[src/rtl/alu_issue_buf_pkg.sv]
// Shared CPU definitions for the ALU issue buffer: default widths, ALUOp
// encodings and buffer occupancy states.
package alu_issue_buf_pkg;

  localparam int unsigned ALU_DATA_W  = 32;
  localparam int unsigned ALU_OP_W    = 3;
  localparam int unsigned ALU_TAG_W   = 5;
  localparam int unsigned ALU_SHAMT_W = 5;

  localparam logic [2:0] ALU_ADD = 3'b000;
  localparam logic [2:0] ALU_SUB = 3'b001;
  localparam logic [2:0] ALU_AND = 3'b010;
  localparam logic [2:0] ALU_OR  = 3'b011;
  localparam logic [2:0] ALU_SRL = 3'b100;
  localparam logic [2:0] ALU_SRA = 3'b101;

  typedef enum logic [1:0] {
    ST_EMPTY = 2'd0,
    ST_ONE   = 2'd1,
    ST_FULL  = 2'd2
  } state_t;

endpackage

[src/rtl/alu_issue_entry.sv]
// Single buffer slot: a W-bit register with load enable, cleared on reset.
module alu_issue_entry #(
  parameter int unsigned W = 8
) (
  input  logic         clk,
  input  logic         reset,
  input  logic         load,
  input  logic [W-1:0] d,
  output logic [W-1:0] q
);

  always_ff @(posedge clk or negedge reset) begin
    if (!reset) begin
      q <= '0;
    end else if (load) begin
      q <= d;
    end
  end

endmodule

[src/rtl/alu_issue_buf.sv]
// Two-entry in-order skid buffer between decode/GRF and the ALU. The head
// slot always drives out_*; the tail slot only holds the second entry.
module alu_issue_buf
  import alu_issue_buf_pkg::*;
#(
  parameter int unsigned DATA_W = ALU_DATA_W,
  parameter int unsigned OP_W   = ALU_OP_W,
  parameter int unsigned TAG_W  = ALU_TAG_W
) (
  input  logic              clk,
  input  logic              reset,
  input  logic              flush,
  input  logic              in_valid,
  output logic              in_ready,
  input  logic [DATA_W-1:0] in_a,
  input  logic [DATA_W-1:0] in_b,
  input  logic [OP_W-1:0]   in_op,
  input  logic [TAG_W-1:0]  in_tag,
  output logic              out_valid,
  input  logic              out_ready,
  output logic [DATA_W-1:0] out_a,
  output logic [DATA_W-1:0] out_b,
  output logic [OP_W-1:0]   out_op,
  output logic [TAG_W-1:0]  out_tag,
  output logic              out_illegal,
  output logic [1:0]        count
);

  localparam int unsigned ENT_W = 2 * DATA_W + OP_W + TAG_W;

  state_t             state;
  state_t             state_nxt;
  logic               push;
  logic               pop;
  logic               is_shift;
  logic               load_head;
  logic               load_tail;
  logic [DATA_W-1:0]  b_store;
  logic [ENT_W-1:0]   in_ent;
  logic [ENT_W-1:0]   head_d;
  logic [ENT_W-1:0]   head_q;
  logic [ENT_W-1:0]   tail_q;

  // Handshake is decoded purely from the state register.
  assign in_ready  = (state != ST_FULL);
  assign out_valid = (state != ST_EMPTY);
  assign push      = in_valid && in_ready;
  assign pop       = out_valid && out_ready;

  // Shift ops keep only the 5-bit shift amount in B.
  assign is_shift = (in_op == OP_W'(ALU_SRL)) || (in_op == OP_W'(ALU_SRA));
  assign b_store  = is_shift ? DATA_W'(in_b[ALU_SHAMT_W-1:0]) : in_b;
  assign in_ent   = {in_a, b_store, in_op, in_tag};

  always_ff @(posedge clk or negedge reset) begin
    if (!reset) begin
      state <= ST_EMPTY;
    end else begin
      state <= state_nxt;
    end
  end

  always_comb begin
    state_nxt = state;
    load_head = 1'b0;
    load_tail = 1'b0;
    head_d    = in_ent;
    if (flush) begin
      state_nxt = ST_EMPTY;
    end else begin
      case (state)
        ST_EMPTY: begin
          if (push) begin
            state_nxt = ST_ONE;
            load_head = 1'b1;
          end
        end
        ST_ONE: begin
          if (push && pop) begin
            load_head = 1'b1;
          end else if (push) begin
            state_nxt = ST_FULL;
            load_tail = 1'b1;
          end else if (pop) begin
            state_nxt = ST_EMPTY;
          end
        end
        ST_FULL: begin
          if (pop) begin
            state_nxt = ST_ONE;
            load_head = 1'b1;
            head_d    = tail_q;
          end
        end
        default: state_nxt = ST_EMPTY;
      endcase
    end
  end

  alu_issue_entry #(.W(ENT_W)) u_head (
    .clk   (clk),
    .reset (reset),
    .load  (load_head),
    .d     (head_d),
    .q     (head_q)
  );

  alu_issue_entry #(.W(ENT_W)) u_tail (
    .clk   (clk),
    .reset (reset),
    .load  (load_tail),
    .d     (in_ent),
    .q     (tail_q)
  );

  assign {out_a, out_b, out_op, out_tag} = head_q;
  assign out_illegal = out_valid && (out_op[2:1] == 2'b11);
  assign count       = 2'(state);

endmodule
[config.mk]
export PLATFORM = asap7
export DESIGN_NAME = alu_issue_buf
export DESIGN_NICKNAME = d
export VERILOG_FILES = /design/src/rtl/alu_issue_buf_pkg.sv /design/src/rtl/alu_issue_entry.sv /design/src/rtl/alu_issue_buf.sv
export SDC_FILE = /design/constraint.sdc
export NUM_CORES = 1
export LEC_CHECK = 0
export ABC_AREA = 1
export BUFFER_PORTS_ARGS = -buffer_cell BUFx2_ASAP7_75t_R
export CORE_MARGIN = 1
export CORE_UTILIZATION = 50
export CORNER = BC
export DETAILED_ROUTE_END_ITERATION = 12
export PLACE_DENSITY = 0.81
export SKIP_CTS_REPAIR_TIMING = 1
export SYNTH_ARGS = -nofsm -noshare
export SYNTH_HDL_FRONTEND = slang
export SYNTH_SLANG_ARGS = --single-unit
[constraint.sdc]
# times in ps, capacitances in fF
create_clock -name clk -period 210 [get_ports clk]
set_clock_uncertainty 10 [all_clocks]
set_input_delay 10.5 -clock clk [delete_from_list [all_inputs] [get_ports clk]]
set_output_delay 10.5 -clock clk [all_outputs]
set_load 2 [all_outputs]
==> flow_metrics.env, run 1 <==
export IMPL_synth_ff_latch_count=146
export IMPL_synth_warning_count=1
export IMPL_syn_inst=1030
export IMPL_yosys_cell_types_count=24
export IMPL_die_area_um2=348
export IMPL_whs_endpoint="u_head.q[35]"
export IMPL_path_class="flip-flop to flip-flop"
export IMPL_first_global_vias=9082
export IMPL_finalHoldViolations=25
export IMPL_cts_made_buffers=17
export IMPL_critPathMaxFanout=34
export IMPL_total_routed_wirelength_um=3240
export IMPL_fin_nets=1689
export IMPL_grt_start_max_net_pins=46
export IMPL_detail_route_vias_per_cell=6.35
export IMPL_use_m3=0.207
export IMPL_dominantRegCellSynth="DFFASRHQNx1_ASAP7_75t_R"
export IMPL_period_minus_slack_ps=204
export IMPL_initialDrtViolationCount=138
export IMPL_setup_repair_after_global_routing_missed_its_margin="false"
export IMPL_stdcell_area_um2=184
export IMPL_rr_endpoint="u_head.q[68]"
export IMPL_reg2reg_from="count[0]"
export IMPL_max_ir_drop_vdd_mv=9.02
export IMPL_timing_worst_slew_pin_value_ps=111
export IMPL_final_max_slew_violation_count=0
export IMPL_layout_area_overhead_vs_synth_pct=32.6
export IMPL_grt_most_used_layer="M2"
export IMPL_drive_gt1_frac=0.333
export IMPL_cts_reportedPaths_clkPinSlew_ps=13
export IMPL_violations_in_the_final_reports="negative hold slack"
export IMPL_num_vias=11100
export IMPL_status="finished with violations"
export IMPL_htreeDepth=4
export IMPL_max_freq_mhz=4900
export IMPL_final_setup_viol_count=0
export IMPL_wire_per_inst_um=1.85
export IMPL_endpoint_kind="flip-flop"
export IMPL_pwr_density_cell_nw_per_um2=21200
export IMPL_postSynthAreaPerCell_um2=0.135
export IMPL_grt_util_m2=0.222
export IMPL_worst_ep_arrival_time_ps=242
export IMPL_route_antenna_remaining_nets=0
export IMPL_timing_slew_headroom=0.654
export IMPL_placement_io_buffers=153
export IMPL_holdCritStartpoint="in_b[27]"
export IMPL_final_min_period_over_clock_period=0.971
export IMPL_ys_async_sr_fraction=1.00
export IMPL_mappedNetlistArea_um2=139
export IMPL_die_span_in_x_um=18.6
export IMPL_max_cap_violations=0
export IMPL_hp_class="primary input to flip-flop"
export IMPL_worstSkewPairLatency_ps=64
export IMPL_worst_hold_slack_ps=-31.2
export IMPL_detail_route_drc_violations=0
export IMPL_placed_cell_area_um2=157
export IMPL_pin_count=154
export IMPL_worst_reg2reg_path_length_in_cells=6
export IMPL_globalRouteTotalUtil=0.0992
export IMPL_maximum_root_to_sink_buffer_count=2
export IMPL_antenna_cells_inserted=0
export IMPL_worst_setup_path_start_kind="flip-flop"
export IMPL_die_h_um=18.6
export IMPL_regToRegSetupSlack_ps=6
export IMPL_grt_overflow_total=0
export IMPL_count_of_fill_cells_added_during_filler_insertion=1248
export IMPL_leakagePower_nw=88.8
export IMPL_place_congestion=0.541
export IMPL_dp_final_hpwl_um=1970
export IMPL_design_core_area_um2=273
export IMPL_cp_data_required_time_ps=249
export IMPL_dr_pass1_iters=4
export IMPL_tritoncts_num_sinks=146
export IMPL_min_path_cells=5
export IMPL_row_count=61
export IMPL_globalRoutem4Util=0.0277
export IMPL_first_pass_grt_wire_length_um=4480
export IMPL_tritoncts="built"
export IMPL_ys_seq_area_frac=0.399
export IMPL_cts_root_buf="BUFx4_ASAP7_75t_R"
export IMPL_initial_utilization=0.508
flip-flops by register name (all words and copies together), names as in the netlist:
signal	flops
u_head.q	72
u_tail.q	72
count	2
stage by stage:
stage / TNS, ps / worst slack (ps) / power, W / util / cells
after floorplan: 0 / 9.29 / 0.00256 / - / 1175
after global placement: 0 / 13.6 / 0.00280 / 0.576 / 1420
after detailed placement: 0 / 10.7 / 0.00282 / 0.576 / 1420
after CTS: -5.87 / -5.87 / 0.00376 / 0.593 / 1451
after global routing: 0 / 0.437 / 0.00402 / 0.673 / 1746
final: 0 / 6.05 / 0.00390 / 0.673 / 1746
Yosys cell counts (2+ instances only):
library cell / n / share of area
DFFASRHQNx1_ASAP7_75t_R: 146 / 0.40
NAND2x2_ASAP7_75t_R: 2 / 0.0021
NAND3x1_ASAP7_75t_R: 73 / 0.084
BUFx4f_ASAP7_75t_R: 3 / 0.0025
BUFx12f_ASAP7_75t_R: 8 / 0.015
INVx1_ASAP7_75t_R: 176 / 0.056
BUFx6f_ASAP7_75t_R: 4 / 0.0042
NAND2x1_ASAP7_75t_R: 130 / 0.082
AO21x1_ASAP7_75t_R: 45 / 0.028
AND3x1_ASAP7_75t_R: 2 / 0.0013
BUFx5_ASAP7_75t_R: 5 / 0.0042
BUFx2_ASAP7_75t_R: 30 / 0.016
NOR2x2_ASAP7_75t_R: 2 / 0.0021
AOI21x1_ASAP7_75t_R: 74 / 0.062
NOR2x1_ASAP7_75t_R: 147 / 0.093
BUFx3_ASAP7_75t_R: 27 / 0.017
OR4x1_ASAP7_75t_R: 2 / 0.0015
OAI21x1_ASAP7_75t_R: 147 / 0.12
INVx4_ASAP7_75t_R: 2 / 0.0013
power breakdown:
group,internal (W),leakage (nW),switching (W)
logic,0.000565,67.8,0.000835
clock network,0.000496,4.08,0.000452
registers,0.00135,17.0,0.000202
area by class of cell:
cell class / count / area, um^2 / area share
clock inverters: 12 / 1.05 / 0.00571
well taps: 122 / 3.56 / 0.0194
inverters: 179 / 7.96 / 0.0433
clock buffers: 19 / 3.51 / 0.0191
multi-input cells: 627 / 67.3 / 0.366
flip-flops and latches: 146 / 55.3 / 0.301
tie cells: 146 / 6.39 / 0.0348
repair buffers: 495 / 38.6 / 0.210
routing by layer:
| metal | wire (um) | part of all wire | vias to the layer above |
|---|---|---|---|
| M4 | 321 | 0.099 | 130 |
| M3 | 1740 | 0.54 | 761 |
| M5 | 129 | 0.040 | 0 |
| M1 | - | - | 4206 |
| M7 | 0 | 0 | - |
| M2 | 1040 | 0.32 | 5985 |
| M6 | 0 | 0 | 0 |
kinds of logic after synthesis:
group / after synthesis / share of synthesized area
buf+inv: 256 / 0.116
flops: 146 / 0.399
simple gates: 361 / 0.270
compound gates: 266 / 0.214
other cells: 1 / 0.000316
worst max-delay path: stages (launching register included):
cell and delay [ps]:
DFFASRHQNx1_ASAP7_75t_R 55, INVx4_ASAP7_75t_R 15, NOR2x2_ASAP7_75t_R 18, BUFx6f_ASAP7_75t_R 27, NAND3x1_ASAP7_75t_R 23, NAND2x1_ASAP7_75t_R 10, OAI21x1_ASAP7_75t_R 10
worst max path at each step:
| stage | endpoint | start | slack, ps |
|---|---|---|---|
| after global placement | u_head.q[21] | count[1] | 14 |
| final | u_head.q[68] | count[0] | 6 |
| after floorplan | u_head.q[6] | count[0] | 9 |
| after detailed placement | u_head.q[12] | count[1] | 11 |
| after CTS | out_illegal | count[1] | -6 |
| after global routing | u_head.q[68] | count[0] | 0.4 |
cells in the final DEF (no fill, tap or decap), drive strengths merged:
master     Yosys  routed
BUF           77     514
INV          179     191
NOR2         149     149
OAI21        147     147
DFFASRHQN    146     146
TIEHI          1     146
NAND2        132     132
AOI21         74      74
NAND3         73      73
AO21          45      45
AND3           2       2
OR4            2       2
AND2           1       1
OR2            1       1
NOR3           1       1
No activity file was read; power rests on OpenSTA's default activity.
==> run 2, diff against run 1 <==
--- a/config.mk
+++ b/config.mk
@@ -11,6 +11,7 @@
 export CORE_UTILIZATION = 50
 export CORNER = BC
 export DETAILED_ROUTE_END_ITERATION = 12
+export MAX_ROUTING_LAYER = M5
 export PLACE_DENSITY = 0.81
 export SKIP_CTS_REPAIR_TIMING = 1
 export SYNTH_ARGS = -nofsm -noshare
==> run 2 against run 1 <==
Compared with the run above: the flow finishes with violations (negative hold slack, negative setup slack); critical path depth is 1 higher; sequential power is essentially flat; routed wire length is 4.0% higher; register-to-register slack worse by 21 ps; cell area rose by 2.4%; worst hold slack worse by 0.063 ps; global-route usage increased by 3.0 points; combinational power is essentially flat; largest power group unchanged.
==> flow_metrics.env, run 2 (synthesized netlist as in run 1, its figures left out) <==
export IMPL_status="finished with violations"
export IMPL_violations_in_the_final_reports="negative hold slack, negative setup slack"
export IMPL_final_non_filler_cell_total=1757
export IMPL_num_vias=11300
export IMPL_maximum_root_to_sink_buffer_count=2
export IMPL_detail_route_drc_violations=0
export IMPL_post_route_util=0.689
export IMPL_drive_gt1_frac=0.344
export IMPL_leakagePower_nw=93.3
export IMPL_antenna_cells_inserted=0
export IMPL_layout_common_cells="BUFx2_ASAP7_75t_R, INVx1_ASAP7_75t_R, OAI21x1_ASAP7_75t_R"
export IMPL_crit_start="count[1]"
export IMPL_max_ir_drop_vdd_mv=9.36
export IMPL_timing_worst_slew_pin_value_ps=127
export IMPL_worst_reg2reg_path_length_in_cells=7
export IMPL_max_freq_mhz=4450
export IMPL_cp_data_required_time_ps=256
export IMPL_cts_root_buf="BUFx4_ASAP7_75t_R"
export IMPL_first_global_vias=8968
export IMPL_pwr_density_cell_nw_per_um2=21500
export IMPL_cts_made_buffers=17
export IMPL_min_path_cells=5
export IMPL_holdCritStartpoint="in_b[6]"
export IMPL_timing_critical_path_mode_cell="OAI21x1_ASAP7_75t_R"
export IMPL_grt_start_max_net_pins=73
export IMPL_final_critical_path_setup_slack_ps=-14.5
export IMPL_worst_path_max_delay_cell="DFFASRHQNx1_ASAP7_75t_R"
export IMPL_reg2reg_from="count[1]"
export IMPL_total_routed_wirelength_um=3360
export IMPL_dp_final_hpwl_um=1980
export IMPL_tritoncts="built"
export IMPL_dr_pass1_iters=4
export IMPL_fin_nets=1699
export IMPL_final_setup_viol_count=23
export IMPL_worst_hold_slack_ps=-31.2
export IMPL_die_area_um2=348
export IMPL_worstSkewPairLatency_ps=64
export IMPL_placement_io_buffers=153
export IMPL_path_class="flip-flop to flip-flop"
export IMPL_path_cells="BUFx6f > AND2x4 > BUFx3 > NOR2x2 > BUFx24 > OAI21x1 > OAI21x1"
export IMPL_route_antenna_remaining_nets=0
export IMPL_initial_utilization=0.508
export IMPL_period_minus_slack_ps=224
export IMPL_finalHoldViolations=17
export IMPL_endpoint_kind="flip-flop"
export IMPL_first_pass_grt_wire_length_um=4470
export IMPL_globalRouteTotalUtil=0.130
export IMPL_row_count=61
export IMPL_die_span_in_x_um=18.6
export IMPL_final_max_slew_violation_count=0
export IMPL_die_h_um=18.6
export IMPL_pin_count=154
export IMPL_design_core_area_um2=273
export IMPL_critical_path_s_largest_stage_delay_ps=42
export IMPL_setup_repair_after_global_routing_missed_its_margin="true"
export IMPL_final_min_period_over_clock_period=1.07
export IMPL_hp_class="primary input to flip-flop"
export IMPL_worst_setup_path_start_kind="flip-flop"
export IMPL_timing_slew_headroom=0.604
export IMPL_place_inst=1420
export IMPL_layout_area_overhead_vs_synth_pct=35.8
export IMPL_htreeDepth=4
export IMPL_place_congestion=0.600
export IMPL_grt_overflow_total=0
export IMPL_cts_reportedPaths_clkPinSlew_ps=12
export IMPL_critPathMaxFanout=36
export IMPL_max_cap_violations=0
export IMPL_wire_per_inst_um=1.91
export IMPL_tritoncts_num_sinks=146
export IMPL_initialDrtViolationCount=203
export IMPL_detail_route_vias_per_cell=6.40
export IMPL_worst_ep_arrival_time_ps=270
export IMPL_final_common_cell="BUFx2_ASAP7_75t_R"
## run 2: critical path, delay by kind of cell, from the launching register on
family          cells  cell delay (ps)
simple gates        2               28
compound gates      2               41
flops               1               42
buf+inv             3               56
## run 2: per-stage QoR
step	area, um^2	setup TNS (ps)	total power, W	hold slack (ps)	setup slack (ps)
after detailed placement	158	-52.7	0.00283	9.62	-3.27
after floorplan	145	0	0.00256	-16.4	9.29
after CTS	163	-264	0.00386	-56.8	-17.4
after global routing	188	-4.68	0.00416	-31.8	-1.30
after global placement	158	-1.73	0.00281	10.6	-0.997
final	188	-174	0.00405	-31.2	-14.5
## run 2: cell type report
| type | count | area, um^2 |
|---|---|---|
| Clock buffer | 22 | 4.21 |
| Clock inverter | 10 | 0.875 |
| Fill cell | 1189 | 84.9 |
| Inverter | 179 | 7.95 |
| Multi-Input combinational cell | 627 | 69.0 |
| Sequential cell | 146 | 55.3 |
| Tap cell | 122 | 3.56 |
| Tie cell | 146 | 6.39 |
| Timing Repair Buffer | 505 | 40.8 |
## run 2: power by group
part | leakage, nW | switching, W | total (W) | internal [W]
Combinational | 71.6 | 0.000851 | 0.00143 | 0.000582
Clock | 4.63 | 0.000454 | 0.00104 | 0.000586
Sequential | 17.0 | 0.000222 | 0.00157 | 0.00135
Total | 93.3 | 0.00153 | 0.00405 | 0.00252
## run 2: per-layer routing
| metal | wire length, um | up-vias | track usage |
|---|---|---|---|
| M7 | 0 | - | - |
| M6 | 0 | 0 | - |
| M5 | 125 | 0 | 0.0262 |
| M4 | 377 | 124 | 0.0272 |
| M3 | 1790 | 881 | 0.206 |
| M2 | 1070 | 6029 | 0.227 |
| M1 | - | 4218 | - |
## run 2: worst paths after layout
check / slack, ps / to
min in group asynchronous: 5 / u_tail.q[40]
min reg2reg: 34 / u_head.q[26]
min: -31 / u_tail.q[14]
max: -14 / u_head.q[8]
max in group asynchronous: 114 / u_tail.q[7]
max reg2reg: -14 / u_head.q[8]
==> run 3, diff against run 2 <==
--- a/config.mk
+++ b/config.mk
@@ -8,12 +8,14 @@
 export ABC_AREA = 1
 export BUFFER_PORTS_ARGS = -buffer_cell BUFx2_ASAP7_75t_R
 export CORE_MARGIN = 1
-export CORE_UTILIZATION = 50
+export CORE_UTILIZATION = 55
 export CORNER = BC
 export DETAILED_ROUTE_END_ITERATION = 12
 export MAX_ROUTING_LAYER = M5
-export PLACE_DENSITY = 0.81
+export PLACE_DENSITY = 0.87
 export SKIP_CTS_REPAIR_TIMING = 1
 export SYNTH_ARGS = -nofsm -noshare
 export SYNTH_HDL_FRONTEND = slang
+export SYNTH_HIERARCHICAL = 1
+export SYNTH_MINIMUM_KEEP_SIZE = 0
 export SYNTH_SLANG_ARGS = --single-unit
==> run 3 against run 2 <==
Compared with the run above: the flow still finishes with violations (negative hold slack, negative setup slack); fmax rose by 5.5%; sequential power rose by 7%; utilization up 8.1 points; cell count down 6.9%; first-iteration DRC count decreased by 20%; cell area decreased by 9.4%; critical endpoint is now u_head/q[25]; highest routed layer unchanged.
==> flow_metrics.env, run 3 <==
export IMPL_status="finished with violations"
export IMPL_violations_in_the_final_reports="negative hold slack, negative setup slack"
export IMPL_critPathMaxFanout=10
export IMPL_worst_path_max_delay_cell="DFFASRHQNx1_ASAP7_75t_R"
export IMPL_hp_class="primary input to flip-flop"
export IMPL_dominantRegCellSynth="DFFASRHQNx1_ASAP7_75t_R"
export IMPL_final_common_cell="BUFx2_ASAP7_75t_R"
export IMPL_syn_inst=907
export IMPL_maximum_root_to_sink_buffer_count=2
export IMPL_place_congestion=0.590
export IMPL_worst_path_buf_inv=4
export IMPL_synth_largest_type_area_fraction=0.448
export IMPL_layout_common_cells="BUFx2_ASAP7_75t_R, INVx1_ASAP7_75t_R, OAI21x1_ASAP7_75t_R, NAND2x1_ASAP7_75t_R"
export IMPL_period_minus_slack_ps=213
export IMPL_final_min_period_over_clock_period=1.01
export IMPL_design_core_area_um2=221
export IMPL_endpoint_kind="flip-flop"
export IMPL_drive_gt1_frac=0.379
export IMPL_wire_per_inst_um=1.72
export IMPL_synth_ff_latch_count=146
export IMPL_count_of_fill_cells_added_during_filler_insertion=848
export IMPL_grt_overflow_total=0
export IMPL_grt_start_max_net_pins=40
export IMPL_stdcell_area_um2=171
export IMPL_regToRegSetupSlack_ps=-3
export IMPL_num_vias=9773
export IMPL_tritoncts="built"
export IMPL_max_cap_violations=0
export IMPL_final_setup_viol_count=3
export IMPL_cp_data_required_time_ps=255
export IMPL_min_path_cells=5
export IMPL_netlist_top_cells_area="DFFASRHQNx1_ASAP7_75t_R, OAI21x1_ASAP7_75t_R, NAND2x1_ASAP7_75t_R"
export IMPL_worst_ep_arrival_time_ps=258
export IMPL_setup_repair_after_global_routing_missed_its_margin="true"
export IMPL_cts_reportedPaths_clkPinSlew_ps=12
export IMPL_dr_pass1_iters=4
export IMPL_detail_route_vias_per_cell=5.98
export IMPL_leakagePower_nw=85.8
export IMPL_max_ir_drop_vdd_mv=7.52
export IMPL_tritoncts_num_sinks=146
export IMPL_worst_hold_slack_ps=-22.9
export IMPL_cts_made_buffers=17
export IMPL_row_count=55
export IMPL_synth_warning_count=34
export IMPL_timing_worst_slew_pin_value_ps=101
export IMPL_timing_slew_headroom=0.684
export IMPL_detail_route_drc_violations=0
export IMPL_initialDrtViolationCount=163
export IMPL_placement_io_buffers=153
export IMPL_die_span_in_x_um=17.0
export IMPL_rr_endpoint="u_head/q[25]"
export IMPL_cts_root_buf="BUFx4_ASAP7_75t_R"
export IMPL_htreeDepth=4
export IMPL_max_freq_mhz=4700
export IMPL_final_critical_path_setup_slack_ps=-2.76
export IMPL_critical_path_top_delay_family="buffers and inverters"
export IMPL_final_max_slew_violation_count=0
export IMPL_postSynthAreaPerCell_um2=0.136
export IMPL_finalHoldViolations=33
export IMPL_die_h_um=17.0
export IMPL_setup_tns_final_ps=-4.66
export IMPL_worst_reg2reg_path_length_in_cells=9
export IMPL_die_area_um2=288
export IMPL_critical_path_s_largest_stage_delay_ps=43
export IMPL_worstSkewPairLatency_ps=62
export IMPL_synth_largest_area_cell="DFFASRHQNx1_ASAP7_75t_R"
export IMPL_ys_async_sr_fraction=1.00
export IMPL_placed_cell_area_um2=142
export IMPL_whs_endpoint="u_tail/q[7]"
export IMPL_pwr_density_cell_nw_per_um2=23400
export IMPL_antenna_cells_inserted=0
export IMPL_yosys_cell_types_count=20
export IMPL_ys_seq_area_frac=0.448
export IMPL_total_design_power_w=0.00400
export IMPL_dp_final_hpwl_um=1660
export IMPL_holdCritStartpoint="in_op[2]"
export IMPL_synth_commonest_cells="INVx1_ASAP7_75t_R, NAND2x1_ASAP7_75t_R, OAI21x1_ASAP7_75t_R"
export IMPL_first_global_vias=7621
export IMPL_pin_count=154
export IMPL_initial_utilization=0.558
export IMPL_worst_setup_path_start_kind="flip-flop"
export IMPL_path_cells="BUFx6f > INVx4 > OR4x2 > BUFx6f > BUFx3 > NAND2x1 > OAI21x1 > NAND2x1 > OAI21x1"
export IMPL_globalRouteTotalUtil=0.120
export IMPL_layout_area_overhead_vs_synth_pct=38.1
export IMPL_mappedNetlistArea_um2=123
export IMPL_first_pass_grt_wire_length_um=3480
export IMPL_reg2reg_from="count[0]"
export IMPL_total_routed_wirelength_um=2810
export IMPL_top_count_cell_post_synth="INVx1_ASAP7_75t_R"
export IMPL_fin_nets=1591
export IMPL_route_antenna_remaining_nets=0
export IMPL_path_class="flip-flop to flip-flop"
==> run 3: changes by cell type after synthesis, moves of 9 or more <==
cell / before / now
BUFx4f_ASAP7_75t_R: 3 / 12
OAI21x1_ASAP7_75t_R: 147 / 219
NAND2x1_ASAP7_75t_R: 130 / 219
BUFx3_ASAP7_75t_R: 27 / 11
AOI21x1_ASAP7_75t_R: 74 / 4
BUFx2_ASAP7_75t_R: 30 / 7
INVx1_ASAP7_75t_R: 176 / 221
AO21x1_ASAP7_75t_R: 45 / 0
BUFx12f_ASAP7_75t_R: 8 / 21
NOR2x1_ASAP7_75t_R: 147 / 4
NAND3x1_ASAP7_75t_R: 73 / 1
OA21x2_ASAP7_75t_R: 0 / 27
==> run 3: through the flow <==
step                      setup WS, ps   util  std cells
after floorplan                  0.151      -       1050
after global placement            6.53  0.640       1313
after detailed placement          3.74  0.640       1313
after CTS                        -7.79  0.664       1343
after global routing             -8.01  0.770       1635
final                            -2.76  0.770       1635
==> run 3: how the worst max path moves through the flow <==
stage	slack, ps	from	cells after the start	to
2_1_floorplan	0.2	count[1]	9	u_tail/q[70]
3_3_place_gp	7	count[0]	8	u_head/q[6]
3_5_place_dp	4	count[0]	7	u_head/q[46]
4_1_cts	-8	count[1]	5	out_illegal
5_1_grt	-8	count[1]	5	out_illegal
6_report	-3	count[0]	9	u_head/q[25]
==> run 3: cells by family after synthesis <==
logic type | after synthesis | synth area share
buffers and inverters | 278 | 0.153
AND/OR/NAND/NOR | 229 | 0.163
other | 3 | 0.00106
flip-flops | 146 | 0.448
AO/OA/AOI/OAI | 251 | 0.235
==> run 3: area by class of cell <==
| type | count | area (um^2) | share of cell area |
|---|---|---|---|
| clock buffer | 24 | 4.78 | 0.0280 |
| clock inverter | 6 | 0.496 | 0.00291 |
| inverter | 222 | 9.77 | 0.0573 |
| multi-input combinational | 480 | 50.1 | 0.294 |
| sequential | 146 | 55.3 | 0.325 |
| tap | 110 | 3.21 | 0.0188 |
| tie | 146 | 6.39 | 0.0375 |
| timing repair buffer | 501 | 40.5 | 0.237 |
==> run 3: worst register-to-register path: cells and delay by family (launching register included) <==
| family | cells | stage delay, ps |
|---|---|---|
| buffers and inverters | 4 | 70 |
| AND/OR/NAND/NOR | 3 | 62 |
| flip-flops | 1 | 43 |
| AO/OA/AOI/OAI | 2 | 21 |
==> run 3: routing by layer <==
metal | vias to the layer above | wire (um) | track usage
M7 | - | 0 | -
M6 | 0 | 0 | -
M5 | 0 | 112 | 0.0318
M4 | 116 | 240 | 0.0260
M3 | 605 | 1590 | 0.185
M2 | 5275 | 864 | 0.209
M1 | 3777 | - | -
==> run 3: report_power, final <==
| part | internal (W) | leakage, nW | switching (W) |
|---|---|---|---|
| combinational | 0.000556 | 64.1 | 0.000683 |
| clock | 0.000651 | 4.90 | 0.000421 |
| sequential | 0.00140 | 16.8 | 0.000283 |
| total | 0.00261 | 85.8 | 0.00139 |
